## src/rtl/a0_trace_fifo.sv

```systemverilog
// a0_trace_fifo: captures every change of the CPU's a0 register into a
// show-ahead FIFO drained through a valid/ready port. Captures that arrive
// while the FIFO is full and not draining are dropped, flagged and counted.
module a0_trace_fifo #(
  parameter int WIDTH = 32,
  parameter int DEPTH = 16
) (
  input  logic                     clk,
  input  logic                     rst,
  input  logic [WIDTH-1:0]         a0_in,
  input  logic                     capture_en,
  output logic [WIDTH-1:0]         out_data,
  output logic                     out_valid,
  input  logic                     out_ready,
  output logic [$clog2(DEPTH):0]   count,
  output logic                     overflow,
  output logic [15:0]              drop_count,
  input  logic                     clear_ovf
);

  localparam int AW = $clog2(DEPTH);
  localparam int CW = AW + 1;
  localparam logic [CW-1:0] FULL_CNT = CW'(DEPTH);

  logic [WIDTH-1:0] a0_prev;
  logic [WIDTH-1:0] mem [DEPTH];
  logic [AW-1:0]    wr_ptr;
  logic [AW-1:0]    rd_ptr;
  logic             chg;
  logic             full;
  logic             do_pop;
  logic             do_push;
  logic             drop;

  // Push/pop/drop decisions; a full FIFO still accepts a push when it pops on the same edge.
  always_comb begin
    chg     = capture_en && (a0_in != a0_prev);
    full    = (count == FULL_CNT);
    do_pop  = out_valid && out_ready;
    do_push = chg && (!full || do_pop);
    drop    = chg && full && !do_pop;
  end

  // Show-ahead head entry, forced to zero when empty.
  always_comb begin
    out_valid = (count != '0);
    out_data  = out_valid ? mem[rd_ptr] : '0;
  end

  // Change tracker follows a0 every cycle, independent of capture_en.
  always_ff @(posedge clk) begin
    if (rst) a0_prev <= '0;
    else     a0_prev <= a0_in;
  end

  // Storage array; contents need no reset since count gates visibility.
  always_ff @(posedge clk) begin
    if (!rst && do_push) mem[wr_ptr] <= a0_in;
  end

  // Pointers and occupancy; pointers wrap naturally since DEPTH is a power of 2.
  always_ff @(posedge clk) begin
    if (rst) begin
      wr_ptr <= '0;
      rd_ptr <= '0;
      count  <= '0;
    end else begin
      if (do_push) wr_ptr <= wr_ptr + 1'b1;
      if (do_pop)  rd_ptr <= rd_ptr + 1'b1;
      if (do_push && !do_pop)      count <= count + 1'b1;
      else if (do_pop && !do_push) count <= count - 1'b1;
    end
  end

  // Drop bookkeeping; a drop on the same edge as clear_ovf leaves one counted drop.
  always_ff @(posedge clk) begin
    if (rst) begin
      overflow   <= 1'b0;
      drop_count <= '0;
    end else if (drop) begin
      overflow <= 1'b1;
      if (clear_ovf)                  drop_count <= 16'd1;
      else if (drop_count != 16'hFFFF) drop_count <= drop_count + 16'd1;
    end else if (clear_ovf) begin
      overflow   <= 1'b0;
      drop_count <= '0;
    end
  end

endmodule
```

## config.mk

```make
export PLATFORM = asap7
export DESIGN_NAME = a0_trace_fifo
export DESIGN_NICKNAME = d
export VERILOG_FILES = /design/src/rtl/a0_trace_fifo.sv
export SDC_FILE = /design/constraint.sdc
export NUM_CORES = 1
export LEC_CHECK = 0
export BUFFER_PORTS_ARGS = -buffer_cell BUFx2_ASAP7_75t_R
export CAP_MARGIN = 40
export CORE_MARGIN = 1
export CORE_UTILIZATION = 40
export CORNER = TC
export CTS_CLUSTER_DIAMETER = 30
export DETAILED_ROUTE_END_ITERATION = 10
export PLACE_DENSITY_LB_ADDON = 0.05
export SETUP_SLACK_MARGIN = 30.0
export SKIP_CTS_REPAIR_TIMING = 1
export SYNTH_ARGS = -nofsm -noshare
export SYNTH_HDL_FRONTEND = slang
export SYNTH_SLANG_ARGS = --single-unit
```

## constraint.sdc

```tcl
# times in ps, capacitances in fF
create_clock -name clk -period 680 [get_ports clk]
set_input_delay 204 -clock clk [delete_from_list [all_inputs] [get_ports clk]]
set_output_delay 204 -clock clk [all_outputs]
set_load 1 [all_outputs]
```

==> results of run 1 <==
final timing paths:
kind,start,slack [ps],end
setup / recovery,flip-flop,23,out_data[14]
hold / removal,drop_count[15],56,drop_count[15]
setup reg to reg,a0_prev[6],215,mem[12][14]
hold reg to reg,drop_count[15],56,drop_count[15]
worst reg2reg max path, stage by stage, from the launching register on:
cell,delay [ps]
DFFHQNx1,60
XNOR2x2,44
OR4x1,46
OR5x1,48
OA31x2,34
BUFx6f,38
AND4x1,72
BUFx6f,51
NOR2x1,36
AO21x2,19
cell families after synthesis:
| kind of cell | after synthesis |
|---|---|
| buffers and inverters | 632 |
| and+or+nand+nor | 1122 |
| adders and majority gates | 2 |
| xor gates and xnor gates | 54 |
| DFF | 578 |
| AOI/OAI and AO/OA | 849 |
cell usage in the layout, fill, tap and decap left out, drive strengths merged, types with 2 or more instances in the layout:
cell type	n
NOR2	91
XOR2	22
AND4	126
AO21	194
FA	2
OA21	379
AO31	2
OR5	4
AND5	6
NAND2	478
OA211	261
OAI21	9
INV	306
BUF	268
AND2	57
DFFHQN	578
XNOR2	32
OR2	8
AND3	62
OA31	2
OR3	273
OR4	15
power groups by stage:
stage	Sequential, mW	Clock [mW]	Combinational, mW
final	1.35	0.807	1.13
after global placement	1.38	0	1.10
after global routing	1.35	0.843	1.18
after CTS	1.35	0.816	1.11
after floorplan	1.37	0	0.918
after detailed placement	1.38	0	1.10
routing by layer:
metal / share of wire [%] / vias up / routed length [um]
M7: 0 / - / 0
M2: 43 / 17200 / 5100
M1: - / 10700 / -
M4: 7.4 / 143 / 869
M6: 0 / 0 / 0
M3: 48 / 1620 / 5650
M5: 1.7 / 0 / 195
flip-flops by register name, summed over array words and instances, names as in the netlist, named ones only:
name,cells
drop_count,16
rd_ptr,4
mem,512
wr_ptr,4
a0_prev,32
overflow,1
count,5
layout make-up:
| cell class | instances | area [sq um] |
|---|---|---|
| inverter | 300 | 13.3 |
| fill | 4997 | 593 |
| clock inverter | 6 | 0.437 |
| sequential | 578 | 169 |
| clock buffer | 57 | 14.2 |
| multi-input combinational | 2027 | 199 |
| tap | 296 | 8.63 |
| timing repair buffer | 211 | 21.6 |
per-stage QoR:
| step | hold slack (ps) | setup WS, ps | power (mW) | utilization [%] |
|---|---|---|---|---|
| after floorplan | 53.7 | 74.9 | 2.28 | - |
| after global placement | 55.7 | 54.0 | 2.48 | 40.1 |
| after detailed placement | 56.3 | 52.9 | 2.48 | 40.1 |
| after CTS | 56.3 | 1.04 | 3.27 | 41.6 |
| after global routing | 58.1 | 9.86 | 3.38 | 41.8 |
| final | 56.2 | 23.0 | 3.28 | 41.8 |
==> flow_metrics.py, run 1 <==
metrics = {
    "status": {
        "status": "finished, final reports clean",
    },
    "clock_network": {
        "cts_tree": "done",
        "cts.reportedPaths.clkPinSlew_ps": 16,
        "clk_latency_ps": 96,
        "cts_buffers": 35,
        "clockBufferDepth": 3,
        "clockRootBuffer": "BUFx8",
        "htreeDepth": 2,
        "cts.sinks": 578,
    },
    "layout": {
        "drive_gt1_share_pct": 34.6,
        "fin_area_sq_um": 426,
        "antenna_cells": 0,
        "final_nets": 3192,
        "layoutNonFillerInstCount": 3475,
        "area_growth_pct": 3.97,
    },
    "synth": {
        "yosys-top-cells-count": "DFFHQNx1, NAND2x1, OA21x2, INVx1, OR3x1",
        "async_reset_ff_share_pct": 0,
        "syn_inst": 3237,
        "ys_seq_area_share_pct": 41.1,
        "postSynthAreaPerCell_sq_um": 0.127,
        "synthSimpleGateAreaFrac_pct": 24.6,
        "synth_top_cell_by_area": "DFFHQNx1",
        "synth_cell_types": 36,
        "ys.flop_type": "DFFHQNx1",
        "synthXorXnorAreaFrac_pct": 2.14,
        "synth_area_sq_um": 410,
        "ys_ff_latch": 578,
        "synth_most_common_cell": "DFFHQNx1",
        "ys_top_cells_by_area": "DFFHQNx1, NAND2x1, OA21x2",
        "synth_compound_area_share_pct": 21.8,
        "synth_fp_nets": 3276,
        "synth_top_area_share_pct": 41.1,
        "synth_comb_area_leader": "simple AND/OR/NAND/NOR gates",
        "yosysWarnings": 1,
        "synthAdderAreaFrac_pct": 0.0996,
    },
    "worst_setup_path": {
        "required_ps": 476,
        "worstPathCellList": "BUFx24 > OA211x2 > OR3x1 > OA211x2 > OA21x2 > BUFx2",
        "crit_type": "reg -> out",
        "critPathLaunchType": "flip-flop",
        "path_delay_family": "compound AO/OA/AOI/OAI gates",
        "reg2reg_depth": 9,
        "cp-end-kind": "output pin",
        "crit_top_cell": "OA211x2",
        "slowest_delay_ps": 86,
        "cp.arrival_ps": 453,
        "worst-path-buf-inv": 2,
        "crit_cells": 6,
        "cp_max_fo": 45,
        "cpMaxStageDelayCell": "DFFHQNx3",
    },
    "worst_hold_path": {
        "hold_path_depth": 1,
        "min_path_type": "reg -> reg",
    },
    "floorplanning": {
        "start_util_pct": 40.2,
        "io_pins": 92,
        "fp.coreArea_sq_mm": 0.00102,
        "die_h_um": 34.0,
        "dieArea_sq_mm": 0.00116,
        "num_rows": 118,
        "dieWidth_um": 34.0,
    },
    "sta": {
        "finalClockSkew_ps": 10.8,
        "rsz0062_at_grt": "true",
        "fin_tns_setup_ps": 0,
        "drv_slew": 0,
        "finalCritPeriodShare_pct": 96.6,
        "timing.final.crit_period_ps": 657,
        "finalHoldViolCount": 0,
        "tightest_slew_ps": 237,
        "max_freq_mhz": 1520,
        "max_slew_margin_pct": 25.9,
        "setup_viol": 0,
    },
    "power_and_ir_drop": {
        "pwr-share-clk_pct": 24.6,
        "p_int_mw": 2.32,
        "pwr-share-comb_pct": 34.4,
        "leakage_nw": 402,
        "peakVddDrop_mv": 3.50,
        "seqPwrFrac_pct": 41.0,
        "switchingPower_mw": 0.965,
        "pwr_density_cell_mw_per_mm2": 7700,
        "sw_frac_of_total_pct": 29.4,
    },
    "grt": {
        "grt-ovfl-total": 0,
        "globalRoute.busiestLayer": "M2",
        "grt_max_degree": 91,
        "grt_pass1_wl_mm": 16.5,
        "use_m4_pct": 1.87,
        "grt_util_m2_pct": 30.0,
        "grt_pass1_vias": 25300,
        "grt_usage_pct": 11.8,
        "m3_usage_pct": 23.9,
    },
    "drt": {
        "drc": 0,
        "antenna_left": 0,
        "vias_per_cell": 8.52,
        "wl_per_cell_um": 3.40,
        "firstDrtPassIters": 5,
        "drt_iter0_drc": 565,
        "vias": 29600,
        "routed_wl_mm": 11.8,
    },
    "placement": {
        "io_buffers": 91,
        "dpl-instance-area_sq_um": 409,
        "place_hpwl_mm": 6.39,
        "gp_congestion": 0.546,
        "dpl.cell_count": 3399,
    },
    "flow_run": {
        "maxCapViolCount": 0,
    },
}
(Power assumes the default switching activity.)
==> inputs of run 2 (changes only) <==
--- a/config.mk
+++ b/config.mk
@@ -13,7 +13,7 @@
 export CTS_CLUSTER_DIAMETER = 30
 export DETAILED_ROUTE_END_ITERATION = 10
 export PLACE_DENSITY_LB_ADDON = 0.05
-export SETUP_SLACK_MARGIN = 30.0
+export SETUP_SLACK_MARGIN = 10.0
 export SKIP_CTS_REPAIR_TIMING = 1
 export SYNTH_ARGS = -nofsm -noshare
 export SYNTH_HDL_FRONTEND = slang
==> run 2 against run 1 <==
Compared with the run above:
- the run now ends with negative setup slack unresolved
- critical path type unchanged
- setup slack worse by 68 ps
- combinational power hardly changed
- sequential cell count stayed put
- global-route usage stayed put
- clock skew is 0.086 ps higher
- power is 0.36% lower
- critical path depth stayed put
- maximum frequency is 9.3% lower
- core utilization is 0.18 points lower
- non-clock buffer count is 6 lower
- first-iteration DRC count is 11% higher
==> flow_metrics.py, run 2 (synthesis gave the netlist of run 1 again) <==
metrics = {
    "floorplanning": {
        "die_h_um": 34.0,
        "num_rows": 118,
        "dieArea_sq_mm": 0.00116,
        "io_pins": 92,
        "dieWidth_um": 34.0,
        "fp.coreArea_sq_mm": 0.00102,
        "start_util_pct": 40.2,
    },
    "placement": {
        "dp_slack_ps": 52.9,
        "dpl-instance-area_sq_um": 409,
        "dpl.cell_count": 3399,
        "io_buffers": 91,
        "place_hpwl_mm": 6.39,
        "gp_congestion": 0.546,
    },
    "worst_setup_path": {
        "critPathLaunchType": "flip-flop",
        "cp_max_fo": 90,
        "cpMaxStageDelayCell": "OA211x2",
        "worstPathCellList": "BUFx16f > OA211x2 > OR3x1 > OA211x2 > OA21x2 > BUFx2",
        "crit_type": "reg -> out",
        "slowest_delay_ps": 103,
        "required_ps": 476,
        "worst-path-buf-inv": 2,
        "cp.arrival_ps": 521,
        "cp-end-kind": "output pin",
        "path_delay_family": "compound AO/OA/AOI/OAI gates",
        "crit_top_cell": "OA211x2",
    },
    "drt": {
        "wl_per_cell_um": 3.39,
        "drc": 0,
        "antenna_left": 0,
        "vias": 29500,
        "drt_iter0_drc": 627,
        "routed_wl_mm": 11.7,
        "firstDrtPassIters": 6,
        "vias_per_cell": 8.51,
    },
    "power_and_ir_drop": {
        "p_int_mw": 2.31,
        "leakage_nw": 398,
        "pwr-share-comb_pct": 34.1,
        "seqPwrFrac_pct": 41.2,
        "switchingPower_mw": 0.960,
        "peakVddDrop_mv": 3.52,
        "pwr_density_cell_mw_per_mm2": 7710,
        "sw_frac_of_total_pct": 29.4,
        "pwr-share-clk_pct": 24.7,
    },
    "status": {
        "violations": "negative setup slack",
        "status": "complete, but fails checks",
    },
    "layout": {
        "final_common_cell": "DFFHQNx1",
        "largest_register": "mem",
        "layout_common_cells": "DFFHQNx1, NAND2x1, OA21x2",
        "biggestRegsByFlops": "mem (512), a0_prev (32), drop_count (16)",
        "area_growth_pct": 3.53,
        "fin_area_sq_um": 424,
        "layoutNonFillerInstCount": 3469,
        "drive_gt1_share_pct": 34.4,
        "final_nets": 3186,
        "largest_reg_flops": 512,
        "antenna_cells": 0,
    },
    "clock_network": {
        "cts_buffers": 35,
        "cts_tree": "done",
        "cts.reportedPaths.clkPinSlew_ps": 16,
        "clk_latency_ps": 96,
        "clockBufferDepth": 3,
        "cts.sinks": 578,
        "clockRootBuffer": "BUFx8",
        "htreeDepth": 2,
    },
    "sta": {
        "max_freq_mhz": 1380,
        "finalClockSkew_ps": 10.9,
        "rsz0062_at_grt": "true",
        "setup_ws_ps": -44.6,
        "timing.final.crit_period_ps": 725,
        "drv_slew": 0,
        "setup_viol": 10,
        "tightest_slew_ps": 290,
        "finalCritPeriodShare_pct": 107,
        "finalHoldViolCount": 0,
        "max_slew_margin_pct": 9.43,
    },
    "worst_hold_path": {
        "min_path_type": "reg -> reg",
    },
    "grt": {
        "grt_pass1_vias": 25300,
        "grt_pass1_wl_mm": 16.5,
        "grt_usage_pct": 11.8,
        "grt-ovfl-total": 0,
        "grt_max_degree": 91,
    },
    "flow_run": {
        "maxCapViolCount": 0,
    },
}
[run 2: changes by cell type in the layout (fill, tap and decap cells not counted), sizes merged]
cell,before,now
BUF,268,262
[run 2: worst register-to-register path, delay by kind of cell (launching register included)]
family / cells / stage delay (ps)
compound gates: 2 / 53
simple gates: 4 / 206
buf+inv: 2 / 87
flops: 1 / 60
xor+xnor: 1 / 44
[run 2: path summary, 6_finish.rpt]
kind                  startpoint        endpoint  slack [ps]  cells after the start
setup / recovery       flip-flop    out_data[18]         -45                      6
setup reg to reg      a0_prev[6]     mem[12][14]         215                      9
hold reg to reg   drop_count[15]  drop_count[15]          56                      1
hold / removal    drop_count[15]  drop_count[15]          56                      1
[run 2: through the flow]
step           power [mW]  hold WS, ps  setup TNS (ps)  utilization, %
6_report             3.27         56.2            -289            41.6
5_1_grt              3.36         58.1            -465            41.6
4_1_cts              3.27         56.3               0            41.6
3_5_place_dp         2.48         56.3               0            40.1
3_3_place_gp         2.48         55.7               0            40.1
2_1_floorplan        2.28         53.7               0               -
[run 2: power by group through the flow]
stage	sequential [mW]	clock, mW	combinational [mW]
2_1_floorplan	1.37	0	0.918
3_3_place_gp	1.38	0	1.10
3_5_place_dp	1.38	0	1.10
4_1_cts	1.35	0.816	1.11
5_1_grt	1.35	0.843	1.17
6_report	1.35	0.808	1.12
[run 2: cell type report]
cell class                 count  area [sq um]
clock buffer                  57          14.2
clock inverter                 6         0.437
fill                        4996           594
inverter                     300          13.2
multi-input combinational   2027           199
sequential                   578           169
tap                          296          8.63
timing repair buffer         205          19.9
[run 2: layer usage]
metal | GRT usage (%) | vias to the layer above | wire, um
M1 | - | 10700 | -
M2 | 30.0 | 17100 | 5080
M3 | 23.9 | 1626 | 5600
M4 | 1.87 | 145 | 879
M5 | 1.55 | 0 | 194
M6 | 0 | 0 | 0
M7 | 0 | - | 0
==> inputs of run 3 (changes only) <==
--- a/config.mk
+++ b/config.mk
@@ -8,7 +8,7 @@
 export BUFFER_PORTS_ARGS = -buffer_cell BUFx2_ASAP7_75t_R
 export CAP_MARGIN = 40
 export CORE_MARGIN = 1
-export CORE_UTILIZATION = 40
+export CORE_UTILIZATION = 25
 export CORNER = TC
 export CTS_CLUSTER_DIAMETER = 30
 export DETAILED_ROUTE_END_ITERATION = 10
==> constraint.sdc (replaced) <==
# times in ps, capacitances in fF
create_clock -name clk -period 900 [get_ports clk]
set_input_delay 270 -clock clk [delete_from_list [all_inputs] [get_ports clk]]
set_output_delay 270 -clock clk [all_outputs]
set_load 1 [all_outputs]
==> run 3 against run 2 <==
Compared with the run above:
- the flow now finishes without violations
- worst hold slack better by 1.4 ps
- routed wire length is 13% higher
- critical path type unchanged
- non-clock buffer count is 30 lower
==> flow_metrics.py, run 3 (synthesis gave the netlist of run 1 again) <==
metrics = {
    "worst_setup_path": {
        "cp-end-kind": "output pin",
        "worstReg2RegStart": "a0_prev[6]",
        "crit_type": "reg -> out",
        "required_ps": 630,
        "critPathLaunchType": "flip-flop",
        "r2r_end": "count[4]",
        "endpoint": "out_data[14]",
        "reg2reg_depth": 11,
        "cp.arrival_ps": 583,
        "cp_max_fo": 78,
        "rrSetupSlack_ps": 414,
    },
    "placement": {
        "io_buffers": 91,
        "gp_congestion": 0.531,
        "dpl.cell_count": 3453,
        "place_hpwl_mm": 7.32,
    },
    "sta": {
        "rsz0062_at_grt": "false",
        "tightest_slew_ps": 215,
        "timing.final.crit_period_ps": 853,
        "setup_viol": 0,
        "finalClockSkew_ps": 11.4,
        "max_freq_mhz": 1170,
        "fin_tns_setup_ps": 0,
        "finalCritPeriodShare_pct": 94.8,
        "drv_slew": 0,
        "max_slew_margin_pct": 32.8,
        "finalHoldViolCount": 0,
    },
    "layout": {
        "nFillCells": 7143,
        "antenna_cells": 0,
        "biggestRegsByFlops": "mem (512), a0_prev (32), drop_count (16)",
        "drive_gt1_share_pct": 33.9,
        "area_growth_pct": 3.34,
        "final_nets": 3159,
        "layout_common_cells": "DFFHQNx1, NAND2x1, OA21x2",
        "final_common_cell": "DFFHQNx1",
        "largest_register": "mem",
        "layoutNonFillerInstCount": 3522,
        "largest_reg_flops": 512,
    },
    "clock_network": {
        "clk_latency_ps": 101,
        "cts_tree": "done",
        "cts.sinks": 578,
        "clockBufferDepth": 3,
        "cts.reportedPaths.clkPinSlew_ps": 16,
        "cts_buffers": 38,
        "clockRootBuffer": "BUFx8",
        "htreeDepth": 2,
    },
    "drt": {
        "vias": 29000,
        "routed_wl_mm": 13.2,
        "drt_iter0_drc": 536,
        "wl_per_cell_um": 3.75,
        "vias_per_cell": 8.23,
        "antenna_left": 0,
        "firstDrtPassIters": 4,
        "drc": 0,
    },
    "status": {
        "status": "finished, final reports clean",
    },
    "grt": {
        "grt_pass1_vias": 25300,
        "grt_max_degree": 98,
        "grt_pass1_wl_mm": 18.1,
        "grt-ovfl-total": 0,
        "grt_usage_pct": 8.54,
    },
    "floorplanning": {
        "die_h_um": 42.5,
        "start_util_pct": 25.2,
        "dieWidth_um": 42.5,
        "num_rows": 149,
        "io_pins": 92,
        "dieArea_sq_mm": 0.00180,
        "fp.coreArea_sq_mm": 0.00163,
    },
    "worst_hold_path": {
        "min_path_type": "reg -> reg",
    },
    "flow_run": {
        "maxCapViolCount": 0,
    },
    "power_and_ir_drop": {
        "leakage_nw": 391,
        "pwr_density_cell_mw_per_mm2": 5930,
        "peakVddDrop_mv": 1.75,
    },
}
## run 3: cell count changes in the layout (fill, tap and decap cells not counted), sizes merged
cell	change
INV	+4
BUF	-28
## run 3: per-stage QoR
| step | utilization [%] | hold slack, ps | power [mW] | instance area, sq um | setup slack [ps] |
|---|---|---|---|---|---|
| after floorplan | - | 53.7 | 1.73 | 410 | 229 |
| after global placement | 25.0 | 57.6 | 1.89 | 407 | 139 |
| after detailed placement | 25.0 | 56.9 | 1.89 | 407 | 142 |
| after CTS | 26.0 | 57.7 | 2.54 | 423 | 26.5 |
| after global routing | 26.0 | 59.1 | 2.60 | 423 | 15.6 |
| final | 26.0 | 57.6 | 2.51 | 423 | 47.2 |
## run 3: routing by layer
layer  wire (um)  vias up  GRT usage (%)  share of wire (%)
M1             -    10600              -                  -
M2          5920    17000           21.1                 45
M3          6380     1234           17.6                 48
M4           678      175           1.47                5.1
M5           242        0           1.19                1.8
M6             0        0              0                  0
M7             0        -              0                  0
## run 3: final cells by class
cell class | instances | area [sq um] | share of cell area, %
tap | 373 | 10.9 | 2.57
inverter | 300 | 13.2 | 3.12
clock inverter | 10 | 0.758 | 0.179
multi-input combinational | 2027 | 199 | 47.0
clock buffer | 59 | 15.2 | 3.60
sequential | 578 | 169 | 39.8
timing repair buffer | 175 | 15.5 | 3.66
## run 3: worst min-delay path by stage
stage                              start             end  slack (ps)  cells after the start
after floorplan           drop_count[15]  drop_count[15]          54                      1
after global placement    drop_count[15]  drop_count[15]          58                      1
after detailed placement  drop_count[15]  drop_count[15]          57                      1
after CTS                 drop_count[15]  drop_count[15]          58                      1
after global routing      drop_count[15]  drop_count[15]          59                      1
final                     drop_count[15]  drop_count[15]          58                      1
## run 3: worst max-delay path, cell delays in order, from the launching register on
cell and delay, ps:
DFFHQNx3 121, INVx4 107, BUFx3 66, OA211x2 48
OR3x1 28, OA211x2 38, OA21x2 28, BUFx2 22
## run 3: power by group
| group | switching (mW) | leakage, nW | internal, mW |
|---|---|---|---|
| combinational | 0.369 | 238 | 0.459 |
| sequential | 0.0807 | 129 | 0.946 |
| clock | 0.299 | 24.3 | 0.356 |
| total | 0.748 | 391 | 1.76 |
